`src/rtl/cs_add_pkg.sv`:
```
// Shared constants and the stage-1 payload layout for the carry-save final adder.
package cs_add_pkg;

  localparam int WIDTH_DEF   = 16;
  localparam int SPLIT_DEF   = 8;
  localparam int COUNT_W_DEF = 16;

  typedef struct packed {
    logic [SPLIT_DEF-1:0]           lo_sum;
    logic                           lo_cout;
    logic [WIDTH_DEF-SPLIT_DEF-1:0] hi_sum;
    logic [WIDTH_DEF-SPLIT_DEF-1:0] hi_carry;
  } s1_payload_t;

endpackage

```
`src/rtl/cpa_slice.sv`:
```
// Combinational W-bit ripple-carry adder: {cout_o, s_o} = a_i + b_i + cin_i.
module cpa_slice #(
  parameter int W = 8
) (
  input  logic [W-1:0] a_i,
  input  logic [W-1:0] b_i,
  input  logic         cin_i,
  output logic [W-1:0] s_o,
  output logic         cout_o
);

  logic [W:0] c_s;

  assign c_s[0] = cin_i;

  for (genvar i = 0; i < W; i++) begin : g_bit
    fa u_fa (
      .a_i (a_i[i]),
      .b_i (b_i[i]),
      .c_i (c_s[i]),
      .s_o (s_o[i]),
      .c_o (c_s[i+1])
    );
  end

  assign cout_o = c_s[W];

endmodule

```
`src/rtl/fa.sv`:
```
// Single-bit full adder cell used to build the ripple-carry slices.
module fa (
  input  logic a_i,
  input  logic b_i,
  input  logic c_i,
  output logic s_o,
  output logic c_o
);

  assign s_o = a_i ^ b_i ^ c_i;
  assign c_o = (a_i & b_i) | (c_i & (a_i ^ b_i));

endmodule

```
`src/rtl/cs_final_adder_pipe.sv`:
```
// Two-stage pipelined carry-propagate adder resolving a redundant sum/carry row;
// low slice added in stage 1, high slice plus the stored carry in stage 2.
module cs_final_adder_pipe
  import cs_add_pkg::*;
#(
  parameter int WIDTH   = WIDTH_DEF,
  parameter int SPLIT   = SPLIT_DEF,
  parameter int COUNT_W = COUNT_W_DEF
) (
  input  logic               clk,
  input  logic               rst,
  input  logic               in_valid,
  output logic               in_ready,
  input  logic [WIDTH-1:0]   in_sum,
  input  logic [WIDTH-1:0]   in_carry,
  output logic               out_valid,
  input  logic               out_ready,
  output logic [WIDTH:0]     out_result,
  output logic [COUNT_W-1:0] out_count
);

  localparam int HI_W = WIDTH - SPLIT;

  typedef struct packed {
    logic [SPLIT-1:0] lo_sum;
    logic             lo_cout;
    logic [HI_W-1:0]  hi_sum;
    logic [HI_W-1:0]  hi_carry;
  } s1_row_t;

  s1_row_t            s1_q, s1_d;
  logic               s1_valid_q, s1_valid_d;
  logic               s2_valid_q, s2_valid_d;
  logic [WIDTH:0]     result_q, result_d;
  logic [COUNT_W-1:0] count_q, count_d;

  logic               s1_adv_s, s2_adv_s;
  logic [SPLIT-1:0]   lo_s;
  logic               lo_c_s;
  logic [HI_W-1:0]    hi_s;
  logic               hi_c_s;

  cpa_slice #(.W(SPLIT)) u_lo (
    .a_i    (in_sum[SPLIT-1:0]),
    .b_i    (in_carry[SPLIT-1:0]),
    .cin_i  (1'b0),
    .s_o    (lo_s),
    .cout_o (lo_c_s)
  );

  cpa_slice #(.W(HI_W)) u_hi (
    .a_i    (s1_q.hi_sum),
    .b_i    (s1_q.hi_carry),
    .cin_i  (s1_q.lo_cout),
    .s_o    (hi_s),
    .cout_o (hi_c_s)
  );

  // Ready chain is combinational through out_ready; there is no skid buffer.
  assign s2_adv_s = !s2_valid_q || out_ready;
  assign s1_adv_s = !s1_valid_q || s2_adv_s;

  // Next-state for both pipeline stages and the output handshake counter.
  always_comb begin
    s1_d       = s1_q;
    s1_valid_d = s1_valid_q;
    s2_valid_d = s2_valid_q;
    result_d   = result_q;
    count_d    = count_q;

    if (s1_adv_s) begin
      s1_valid_d = in_valid;
      if (in_valid) begin
        s1_d.lo_sum   = lo_s;
        s1_d.lo_cout  = lo_c_s;
        s1_d.hi_sum   = in_sum[WIDTH-1:SPLIT];
        s1_d.hi_carry = in_carry[WIDTH-1:SPLIT];
      end else begin
        s1_d = s1_q;
      end
    end else begin
      s1_valid_d = s1_valid_q;
    end

    if (s2_adv_s) begin
      s2_valid_d = s1_valid_q;
      if (s1_valid_q) begin
        result_d = {hi_c_s, hi_s, s1_q.lo_sum};
      end else begin
        result_d = result_q;
      end
    end else begin
      s2_valid_d = s2_valid_q;
    end

    if (s2_valid_q && out_ready) begin
      count_d = count_q + COUNT_W'(1);
    end else begin
      count_d = count_q;
    end
  end

  // Pipeline and counter registers; reset drops any in-flight rows.
  always_ff @(posedge clk) begin
    if (rst) begin
      s1_q       <= '0;
      s1_valid_q <= 1'b0;
      s2_valid_q <= 1'b0;
      result_q   <= '0;
      count_q    <= '0;
    end else begin
      s1_q       <= s1_d;
      s1_valid_q <= s1_valid_d;
      s2_valid_q <= s2_valid_d;
      result_q   <= result_d;
      count_q    <= count_d;
    end
  end

  assign in_ready   = s1_adv_s;
  assign out_valid  = s2_valid_q;
  assign out_result = result_q;
  assign out_count  = count_q;

endmodule

```
`config.mk`:
```
export PLATFORM = ihp-sg13g2
export DESIGN_NAME = cs_final_adder_pipe
export DESIGN_NICKNAME = d
export VERILOG_FILES = /design/src/rtl/cs_add_pkg.sv /design/src/rtl/cpa_slice.sv /design/src/rtl/fa.sv /design/src/rtl/cs_final_adder_pipe.sv
export SDC_FILE = /design/constraint.sdc
export NUM_CORES = 1
export LEC_CHECK = 0
export ABC_AREA = 0
export BUFFER_PORTS_ARGS = -buffer_cell sg13g2_buf_2
export CAP_MARGIN = 20
export CORE_MARGIN = 30
export CORE_UTILIZATION = 35
export CTS_BUF_LIST = sg13g2_buf_8 sg13g2_buf_16
export CTS_CLUSTER_DIAMETER = 80
export DETAILED_ROUTE_END_ITERATION = 12
export PLACE_DENSITY = 0.69
export SYNTH_ARGS = -nofsm -noshare
export SYNTH_HDL_FRONTEND = slang
export SYNTH_SLANG_ARGS = --single-unit
```
`constraint.sdc`:
```
create_clock -name clk -period 1.4 [get_ports clk]
set_input_delay 0.14 -clock clk [delete_from_list [all_inputs] [get_ports clk]]
set_output_delay 0.14 -clock clk [all_outputs]
set_load 0.02 [all_outputs]
```
==> results of run 1 <==
## final timing paths
kind	startpoint	slack [ns]	cells after the start	to
worst max register to register	out_valid	0.13	7	out_count[15]
worst min-delay path	in_carry[10]	0.02	3	s1_q[2]
worst max-delay path	out_valid	0.13	7	out_count[15]
worst min register to register	out_result[9]	0.29	2	out_result[9]
## where the power goes
part	total (mW)	switching, mW	internal [mW]
Combinational	0.323	0.188	0.135
Clock	2.35	0.632	1.71
Sequential	2.45	0.0373	2.41
Total	5.12	0.857	4.26
## synthesized netlist by cell type
cell type,count,area [um2]
sg13g2_a221oi_1,4,58.1
sg13g2_nand2_1,82,595
sg13g2_nor2b_1,1,9.07
sg13g2_nor2_2,1,10.9
sg13g2_xor2_1,14,203
sg13g2_nand3b_1,2,25.4
sg13g2_xnor2_1,26,377
sg13g2_buf_1,15,109
sg13g2_o21ai_1,13,118
sg13g2_nand4_1,3,32.7
sg13g2_and4_1,1,14.5
sg13g2_nor3_1,4,36.3
sg13g2_nor2_1,38,276
sg13g2_mux2_1,3,54.4
sg13g2_inv_1,9,49.0
sg13g2_tiehi,1,7.26
sg13g2_nor3_2,1,16.3
sg13g2_nand3_1,14,127
sg13g2_nand2b_1,4,36.3
sg13g2_and4_2,1,16.3
sg13g2_nand2b_2,1,14.5
sg13g2_or3_1,4,50.8
sg13g2_or2_1,4,36.3
sg13g2_a21oi_1,49,445
sg13g2_a22oi_1,2,21.7
sg13g2_and2_1,8,72.6
sg13g2_dfrbpq_1,60,2940
sg13g2_a21o_1,4,50.8
## final cells by class
type                    count  area, um2
clock inverters             4       21.8
clock buffers              17        749
inverters                   9       49.0
tie cells                  60        435
repair buffers             96        829
flip-flops and latches     60       2940
fillers                   966       8260
multi-input cells         284       2700
## routing by layer
| layer | wire (um) | part of all wire [%] |
|---|---|---|
| Metal2 | 7250 | 59 |
| Metal3 | 4900 | 40 |
| Metal4 | 84 | 0.69 |
| Metal5 | 0 | 0 |
## worst max-delay path, delay by kind of cell (launching register included)
family,cells,cell delay (ns)
simple gates,6,0.84
xor+xnor,1,0.09
flops,1,0.22
## cells by family after synthesis
| logic type | count (synthesis) | synth area share (%) |
|---|---|---|
| XOR/XNOR | 40 | 10.0 |
| flip-flops | 60 | 50.7 |
| AND/OR/NAND/NOR | 169 | 23.6 |
| other | 1 | 0.125 |
| multiplexers | 3 | 0.938 |
| AO/OA/AOI/OAI | 72 | 11.9 |
| buffers and inverters | 24 | 2.72 |
## stage by stage
| step | area, um2 | power [mW] | setup slack, ns |
|---|---|---|---|
| after floorplan | 6230 | 2.66 | 0.0106 |
| final | 7720 | 5.12 | 0.126 |
| after global routing | 7720 | 5.26 | 0.0120 |
| after global placement | 6950 | 2.78 | 0.153 |
| after CTS | 7720 | 5.16 | 0.122 |
| after detailed placement | 6950 | 2.79 | 0.128 |
## registers in the layout (all words and copies together), names as in the netlist
name / flops
s1_q: 25
out_result: 17
out_count: 16
out_valid: 1
s1_valid_q: 1
==> metrics list, run 1 <==
- Adding up every negative setup slack in the final design gives 0 ns.
* Cells after Synth: 369
* First-iteration detailed-routing DRC count: roughly 120
- Layout overhead on the synthesized area: 33.1%
- The number of antenna violations at the first check in global routing came to 0.
- The clock period could shrink to around 1.3 ns.
* NumNets Final: 564
- Power per Cell Area: about 660 mW/mm2
* Run status: finished with violations
* Std-Cell Core Area: roughly 0.016 mm2
- Detailed placement finished with a half-perimeter wire length of about 10000 um.
- Final core utilization: about half
- Global routing consumed, on the Metal4 layer, 0% of the routing resources.
* Total count of max-transition violations in the final report: 0
- For the worst setup path, the data arrival time is between 1 and 1.5 ns.
- Commonest non-fill, non-tap cells in the layout: 82 x sg13g2_nand2_1, 73 x sg13g2_buf_2, 60 x sg13g2_dfrbpq_1, 60 x sg13g2_tiehi, 49 x sg13g2_a21oi_1
- The largest individual stage delay along the critical path comes from the cell sg13g2_and4_2.
* Vias in the first global route: about 3000
- Post-cts repair resize count: 0
* Worst path cell trace: nand4_1, nor3_2, and4_2, nand3_1, nor2_2, xnor2_1, nor2_1
- The clock reaches the later pin of the worst-skew pair after 0.29 ns.
- Cells with a size suffix above 1 make up between 15 and 20% of the layout.
- In this run the horizontal extent of the chip is 189 um.
- PortBufs: 70
* Final GP Congestion: between 0.5 and 0.6
- In the global route stage, Metal2 resource usage came out at roughly an eighth.
* Path type of the worst min-delay path: input port to register
- The worst path uses between 90% and 100% of the clock period.
- Slowest Stage Delay on Critical Path: 0.24 ns
- After global routing, the most crowded layer is Metal2.
* Static leakage power: ~560 nW
- The H-tree was split into 4 levels.
* Highest Clock Rate: about 0.78 GHz
- Tot GR Track Use: between 4 and 5%
* Share of the yosys chip area belonging to registers: a little over 50%
- Across the routed clock network, the largest skew measured is 0.00499 ns.
* Clock Pin Slew Worst Setup and Hold Paths: around 0.030 ns
- Cts-stage hold buffer count: 0
* Overflow left after global routing: 0
- TritonCTS built the clock tree.
* Number of placement rows: 33
- Antenna Nets Post-Route: 0
- Maximum ir drop on the vdd rail: about 12 mV
* Final hold violation count: 0
- Most common cell after layout, fill and taps aside: sg13g2_nand2_1
* Number of setup violations in the final report: 0
- The repair_antennas step left the layout with diodes totalling 0.
* Initial core utilization: 36.3%
- The max-fanout violation count came to 1.
- Headroom to the max-slew limit came out at approximately nine tenths.
- Counting tap cells, the placed design contains a total of between 500 and 600 instances.
- After detailed routing, the number of vias per cell comes to between 5 and 6.
* Total via count after detailed routing: 2821
- Maximum number of pins on one net before global-route repair: 17
- Cts bufs inserted: 17
- Avg Cell Area, Syn: between 15 and 20 um2
* Total of warnings raised by yosys: 1
* Category of the worst setup path capture point: register
* Worst-Margin Slew: roughly 0.22 ns
- The final reports fail on max-fanout violations.
- Counting along the longest clock path gives a buffer depth of 2.
- For this run, the detailed router's first-pass iteration total came to 4.
* Unrepaired setup endpoints after global routing: no
- Root cell of the clock tree: sg13g2_buf_8
* Boundary pin count: a little over 70
- Count of distinct cell types in the synthesized netlist: 28
- Largest driver fanout on the critical path: 5
- Mapped cell area: approximately 0.0058 mm2
- Summed over all layers, the routed wires come to 12200 um.
- Global-route wire length before repair: ~19000 um
- Number of max-cap violations: 0
- Hold is met by around 0.02 ns.
- Routed WL per cell: between 20 and 25 um
- DIE AREA: between 0.03 and 0.04 mm2
- Vertical die dimension: ~190 um
* Data required time of the critical path: around 1.6 ns
- The design received a total of 0 well taps at floorplan.
- Metal3 Use GR: between 6 and 7%
- After clock tree synthesis, the setup repair step added 0 buffers.
- Synthesis inferred 60 register bits.
* Number of cells in the finished layout apart from fillers: 530
- Remaining routing DRC violations: 0
- Clock net sink count: 60
* Path type of the worst setup path: register to register
- The worst setup path is launched from a register.
No activity file was read; power rests on OpenSTA's default activity.
==> run 2: changes to the inputs <==
--- a/config.mk
+++ b/config.mk
@@ -8,7 +8,7 @@
 export ABC_AREA = 0
 export BUFFER_PORTS_ARGS = -buffer_cell sg13g2_buf_2
 export CAP_MARGIN = 20
-export CORE_MARGIN = 30
+export CORE_MARGIN = 22
 export CORE_UTILIZATION = 35
 export CTS_BUF_LIST = sg13g2_buf_8 sg13g2_buf_16
 export CTS_CLUSTER_DIAMETER = 80
@@ -16,4 +16,5 @@
 export PLACE_DENSITY = 0.69
 export SYNTH_ARGS = -nofsm -noshare
 export SYNTH_HDL_FRONTEND = slang
+export SYNTH_HIERARCHICAL = 1
 export SYNTH_SLANG_ARGS = --single-unit
==> metrics list, run 2 <==
* Avg Cell Area, Syn: ~16 um2
- The finished cells cover 0.00835 mm2.
- After technology mapping, the gate count stands at approximately 360.
- Cts bufs inserted: 17
- In this run the clock root is driven by a sg13g2_buf_8.
- Leaving out fill and tap cells, the most frequent cell in the layout is sg13g2_nand2_1.
* Run status: finished with violations
- Summing the sequential cell areas from Yosys gives 50.9% of the chip area.
- Number of max-cap violations: 0
- The congestion estimate from routability-driven global placement came to 0.487.
- Share of the cycle needed by the critical path after routing: 130%
- Register Area: slightly below 0.003 mm2
- Synthesis-stage register bit count: 60
- Across the VDD grid, the largest voltage drop is roughly 9.4 mV.
- For this run, the total global-route usage over all layers was measured as approximately 6.0%.
- Clock period minus worst slack: approximately 1.8 ns
- Post-layout worst setup margin: -0.415 ns
- Synth area leader: sg13g2_dfrbpq_1
* DIE AREA: 0.0297 mm2
* Category of the worst setup path capture point: register
- The most common cell in the synthesized netlist is sg13g2_nand2_1.
* Number of setup violations in the final report: 8
- Once the floorplan was initialized, standard cells occupied 36.1% of the core.
- Placement Cell Area: just over 0.007 mm2
* DR pass1 iterations: 4
* Avg Vias per Cell: ~5
- Maximum number of pins on one net before global-route repair: 17
- Hold slack: 0.0253 ns
- For this run the aggregate overflow at the end of global routing stands at 0.
- The register with the most flip-flops in the layout has 25 of them.
* Area share of the largest cell type after synthesis: between 50 and 60%
* Vias in the first global route: 3133
- In this run the power density over the cells is about 630 mW/mm2.
- The detailed router placed between 2000 and 3000 vias in this run.
- Post-place setup slack: -0.424 ns
* Total count of max-transition violations in the final report: 0
- Arrival time at the worst endpoint: just under 2 ns
* Violations in the final reports: max-fanout violations, negative setup slack
- The synthesized netlist occupies a cell area of a little under 0.006 mm2.
- STA classifies the critical path startpoint as a register.
- STA puts the critical path data required time at ~1.6 ns.
- Area used by multi-input combinational logic: about 0.0028 mm2
- Measured on the finished design, the core utilization comes to between 50 and 60%.
* Final Skew: around 0.0072 ns
- The longest clock path from root to sink contains 2 buffers.
- The most used flip-flop cell after synthesis is sg13g2_dfrbpq_1.
- Cell types with the largest area share after synthesis: sg13g2_dfrbpq_1 51%, sg13g2_nand2_1 11%, sg13g2_a21oi_1 10%
* Post-DP HPWL: 9000 um
* NumNets Final: just over 600
- Commonest non-fill, non-tap cells in the layout: 87 x sg13g2_nand2_1, 80 x sg13g2_buf_1, 74 x sg13g2_buf_2, 60 x sg13g2_tiehi, 58 x sg13g2_dfrbpq_1
- Count of distinct cell types in the synthesized netlist: 28
- Total of warnings raised by yosys: 21
- Of all nets on the critical path, the largest fanout is 4.
- Unrepaired setup endpoints after global routing: yes
- Ranked by flip-flop count, first place goes to s1_q.
* Worst-Margin Slew: around 0.22 ns
- Clock tree from TritonCTS: built
- Routed WL per cell: 21.2 um
- H-tree level count: 4
- around 70 I/O pins were placed.
- Across the placement rows, the number of tap cells is 0.
- Layout overhead on the synthesized area: 44.5%
- Fraction of final layout cells sized beyond drive strength 1: around a quarter
- Derived from the worst setup path, the maximum achievable clock frequency is roughly 0.55 GHz.
- The later pin in the worst-skew pair is clocked with a latency of just under 0.3 ns.
* Post-route setup TNS: -1.89 ns
- Number of inserted diodes: 0
- First-iteration detailed-routing DRC count: roughly 160
* Worst rel slew slack: about nine tenths
* Antenna Nets Post-Route: 0
* Path type of the worst setup path: register to register
- In the routed design, unresolved DRC markers number 0.
* Clock Pin Slew Worst Setup and Hold Paths: 0.03 ns
* Max-fanout violation count: 1
- Clock tree synthesis found a total of 60 sinks.
* Final hold violation count: 0
- The core region is 0.0160 mm2.
- PortBufs: 70
* Die outline width: roughly 170 um
* Static leakage power: between 500 and 600 nW
- Initial antenna violation count: 0
- The tightest min-delay check is of the input port to register type.
- By count the netlist is led by 89 x sg13g2_nand2_1, 65 x sg13g2_a21oi_1, 60 x sg13g2_dfrbpq_1.
* Number of placement rows: 33
* Routed WL: around 13000 um
* Number of inserted filler cells in the final layout: a little over 900
- Global-route wire length before repair: roughly 20000 um
- Worst reg2reg setup slack: -0.42 ns
* Vertical die dimension: ~170 um
-- run 2: final cells by class --
type                       instances  share of cell area, %
clock buffer                      17                   8.97
clock inverter                    15                  0.978
inverter                           3                  0.196
multi-input combinational        276                   33.1
sequential                        60                   35.2
tie                               63                   5.48
timing repair buffer             157                   16.0
-- run 2: path summary, 6_finish.rpt --
kind | from | to | depth (start not counted)
max | s1_q[16] | out_result[16] | 20
max reg2reg | s1_q[16] | out_result[16] | 20
min reg2reg | out_result[10] | out_result[10] | 2
min | in_carry[14] | s1_q[6] | 3
-- run 2: kinds of logic (layout without fill, tap and decap cells) --
logic type	count (synthesis)	count (layout)	synth area share (%)
AOI/OAI and AO/OA	70	70	11.0
xor gates and xnor gates	41	41	10.3
buffers and inverters	20	192	4.15
DFF	60	60	50.9
muxes	2	2	0.628
other	2	63	0.251
and+or+nand+nor	163	163	22.8
-- run 2: metal layers --
metal	wire [um]	GRT usage [%]	up-vias
Metal1	-	-	1620
Metal2	7540	17.2	1271
Metal3	4730	8.07	61
Metal4	269	0.0625	0
Metal5	0	0	-
-- run 2: repair_timing --
item	CTS	global route
pin swaps	32	29
setup endpoints to repair	7	11
hold endpoints to repair	0	1
hold buffers	0	1
gates resized for setup	11	10
setup buffers	52	5
-- run 2: critical path, stage by stage (launching register included) --
cell and delay (ns):
sg13g2_dfrbpq_2 0.20, sg13g2_a21oi_2 0.06, sg13g2_nor2_2 0.07, sg13g2_buf_2 0.09, sg13g2_a21oi_2 0.05, sg13g2_nor2_2 0.09, sg13g2_a21oi_2 0.08, sg13g2_nor2_2 0.08
sg13g2_a21oi_2 0.07, sg13g2_nor2_2 0.08, sg13g2_a21oi_2 0.07, sg13g2_nor2_2 0.08, sg13g2_a21oi_2 0.07, sg13g2_nor2_2 0.10, sg13g2_a21oi_2 0.07, sg13g2_nor2_2 0.07
sg13g2_buf_2 0.10, sg13g2_a21oi_2 0.06, sg13g2_nor2_2 0.06, sg13g2_nand2_1 0.05, sg13g2_a21oi_1 0.08
-- run 2: power breakdown --
group	switching, mW	internal, mW
Sequential	0.0324	2.41
Combinational	0.213	0.173
Clock	0.682	1.74
-- run 2: per-stage QoR --
| stage | power (mW) | instances |
|---|---|---|
| after floorplan | 2.67 | 419 |
| after global placement | 2.78 | 517 |
| after detailed placement | 2.79 | 517 |
| after CTS | 5.27 | 600 |
| after global routing | 5.42 | 591 |
| final | 5.25 | 591 |
==> run 3: changes to the inputs <==
--- a/config.mk
+++ b/config.mk
@@ -8,7 +8,7 @@
 export ABC_AREA = 0
 export BUFFER_PORTS_ARGS = -buffer_cell sg13g2_buf_2
 export CAP_MARGIN = 20
-export CORE_MARGIN = 22
+export CORE_MARGIN = 20
 export CORE_UTILIZATION = 35
 export CTS_BUF_LIST = sg13g2_buf_8 sg13g2_buf_16
 export CTS_CLUSTER_DIAMETER = 80
==> metrics list, run 3 (synthesized netlist as in run 2, its figures left out) <==
- In the routed design, unresolved DRC markers number 0.
* GR Util Metal4: less than 1%
- Before antenna repair, the detailed router went through 4 iterations.
- Part of the total power dissipated in sequential elements: 46.7%
- The region available for standard cell placement spans approximately 0.016 mm2.
- Number of inserted diodes: 0
* Share of the cycle needed by the critical path after routing: 126%
- Boundary pin count: just over 70
- Net switching is between 15 and 20% of the power.
* Most Crowded Layer GR: Metal2
* Data required time of the critical path: about 1.6 ns
- Routed WL per cell: slightly above 20 um
- The clock net in this run drives a total of 60 sinks.
* Length of routed wiring on Metal2: approximately 7000 um
- In the global route stage, Metal3 resource usage came out at under 10%.
- For this run, the share of the core covered by cells in the final layout is between 50% and 60%.
- The routed design uses about 220 um of Metal4 wire.
- The tool flagged a number of max-cap violations equal to 0.
* Startpoint types: register
- The clock passes through at most 2 buffers.
- Run status: finished with violations
* Initial antenna violation count: 0
- After floorplanning, the core was divided into 33 placement rows.
* Fraction of final layout cells sized beyond drive strength 1: between 20% and 30%
- The count of buffers added on input and output ports is 70.
* Maximum number of pins on one net before global-route repair: 17
* Maximum ir drop on the vdd rail: ~17 mV
- Clk network pwr share: a little under half
* NumNets Final: 604
- For this design the ratio of total power to cell area is 633 mW/mm2.
* Antenna Nets Post-Route: 0
- Number of tap cells inserted: 0
* Avg Vias per Cell: about 4.9
- After legalization and detailed placement, the total HPWL measured 8930 um.
- Clock tree from TritonCTS: built
* Final Power: about 5.2 mW
- The tree is rooted in a sg13g2_buf_8.
- Max reg flops: 25
* Metal2 track demand over resource in global routing: roughly 17%
- Final design area excluding fillers: between 0.008 and 0.009 mm2
- The analysis attributes to cell leakage a power of between 500 and 600 nW.
- Buffers inserted during clock tree synthesis total 17.
- In the post-route analysis, the smallest setup slack over all paths is -0.368 ns.
- Final Skew: around 0.0033 ns
- For this design the total switching power over the nets is 0.915 mW.
- At the pin with the least slew margin, the transition time is 0.247 ns.
* Clock latency on the worst-skew pair: about 0.29 ns
* Path type of the worst min-delay path: input port to register
* Initial core utilization: 36.1%
- The first global-routing pass estimated roughly 19000 um of wire.
* Routed wire length on Metal3: approximately 4600 um
* Overflow left after global routing: 0
- Post-route setup TNS: -1.66 ns
- The library cells used most frequently in the layout, excluding fill and tap cells, are 88 x sg13g2_nand2_1, 74 x sg13g2_buf_1, 71 x sg13g2_buf_2, 60 x sg13g2_tiehi, 58 x sg13g2_dfrbpq_1.
- Combinational logic burns roughly 6.9% of the power.
* Number of setup violations in the final report: 7
- The max-fanout violation count came to 1.
* Category of the worst setup path capture point: register
* Highest Clock Rate: between 0.5 and 0.6 GHz
* Unrepaired setup endpoints after global routing: yes
- The internal portion of the total power is 4.31 mW.
- s1_q holds more flip-flops than any other register.
- Wires add up to 11900 um.
* Final GP Congestion: between 0.4 and 0.5
- First-iteration detailed-routing DRC count: roughly 120
* Clock Pin Slew Worst Setup and Hold Paths: about 0.030 ns
* Clock period minus worst slack: roughly 1.8 ns
- Die outline width: 168 um
* Tot GR Track Use: about 6%
- The floorplan step defined a die boundary enclosing around 0.028 mm2.
* Violations in the final reports: max-fanout violations, negative setup slack
* Vertical die dimension: between 150 and 200 um
* Total via count after detailed routing: approximately 2900
- H-tree level count: 4
- Largest driver fanout on the critical path: 3
- Final hold violation count: 0
* Path type of the worst setup path: register to register
- Most common cell after layout, fill and taps aside: sg13g2_nand2_1
- The placed instances occupy a cell area of approximately 0.0071 mm2.
* Vias in the first global route: between 3000 and 4000
- After filler insertion, the fill cell instance count of the layout stands at 931.
- At the worst endpoint, the arrival time is 1.93 ns.
* Worst rel slew slack: between 90 and 100%
* Total count of max-transition violations in the final report: 0
- Layout overhead on the synthesized area: 42.9%
## run 3: power by group through the flow
stage          clock (mW)  combinational, mW  sequential, mW
3_5_place_dp            0              0.324            2.46
3_3_place_gp            0              0.316            2.46
2_1_floorplan           0              0.205            2.47
4_1_cts              2.47              0.357            2.44
5_1_grt              2.54              0.406            2.45
6_report             2.42              0.362            2.44
## run 3: area by class of cell
cell class | count | area [um2] | area share (%)
repair buffers | 147 | 1250 | 15.1
inverters | 3 | 16.3 | 0.198
clock buffers | 17 | 749 | 9.08
flip-flops and latches | 60 | 2940 | 35.6
clock inverters | 15 | 81.6 | 0.989
tie cells | 63 | 457 | 5.54
multi-input cells | 276 | 2760 | 33.4
## run 3: stage by stage
stage / instances / worst slack [ns] / hold slack, ns
CTS: 592 / -0.281 / 0.00498
finish: 581 / -0.368 / 0.0249
global route: 581 / -0.494 / 0.00170
floorplan: 419 / -0.302 / 0.243
detailed placement: 516 / -0.395 / 0.288
global placement: 516 / -0.304 / 0.283
## run 3: worst paths after layout
check	from	cells past startpoint	slack [ns]	end
worst max-delay path	s1_q[16]	18	-0.37	out_result[15]
worst min-delay path	in_carry[9]	3	0.02	s1_q[1]
worst max register to register	s1_q[16]	18	-0.37	out_result[15]
worst min register to register	s1_q[23]	2	0.29	out_result[6]
## run 3: metal layers
metal,share of wire (%),vias up
Metal2,59,1231
Metal1,-,1602
Metal3,39,42
Metal4,1.9,0
Metal5,0,-
## run 3: timing repair
item | 4_1_cts | 5_1_grt
hold buffers | 0 | 0
resized for setup | 5 | 11
endpoints found under the setup margin | 7 | 11
pin swaps | 28 | 22
setup buffers | 44 | 2
## run 3: worst max-delay path, cell delays in order (launching register included)
cell,delay [ns]
sg13g2_dfrbpq_2,0.19
sg13g2_a21oi_2,0.06
sg13g2_nor2_2,0.08
sg13g2_a21oi_2,0.07
sg13g2_nor2_2,0.09
sg13g2_a21oi_2,0.07
sg13g2_nor2_2,0.09
sg13g2_a21oi_2,0.07
sg13g2_nor2_2,0.09
sg13g2_a21oi_2,0.07
sg13g2_nor2_2,0.10
sg13g2_a21oi_2,0.08
sg13g2_nor2_2,0.09
sg13g2_a21oi_2,0.07
sg13g2_nor2_2,0.07
sg13g2_xnor2_1,0.10
sg13g2_xnor2_1,0.10
sg13g2_nand2_1,0.07
sg13g2_a21oi_2,0.07
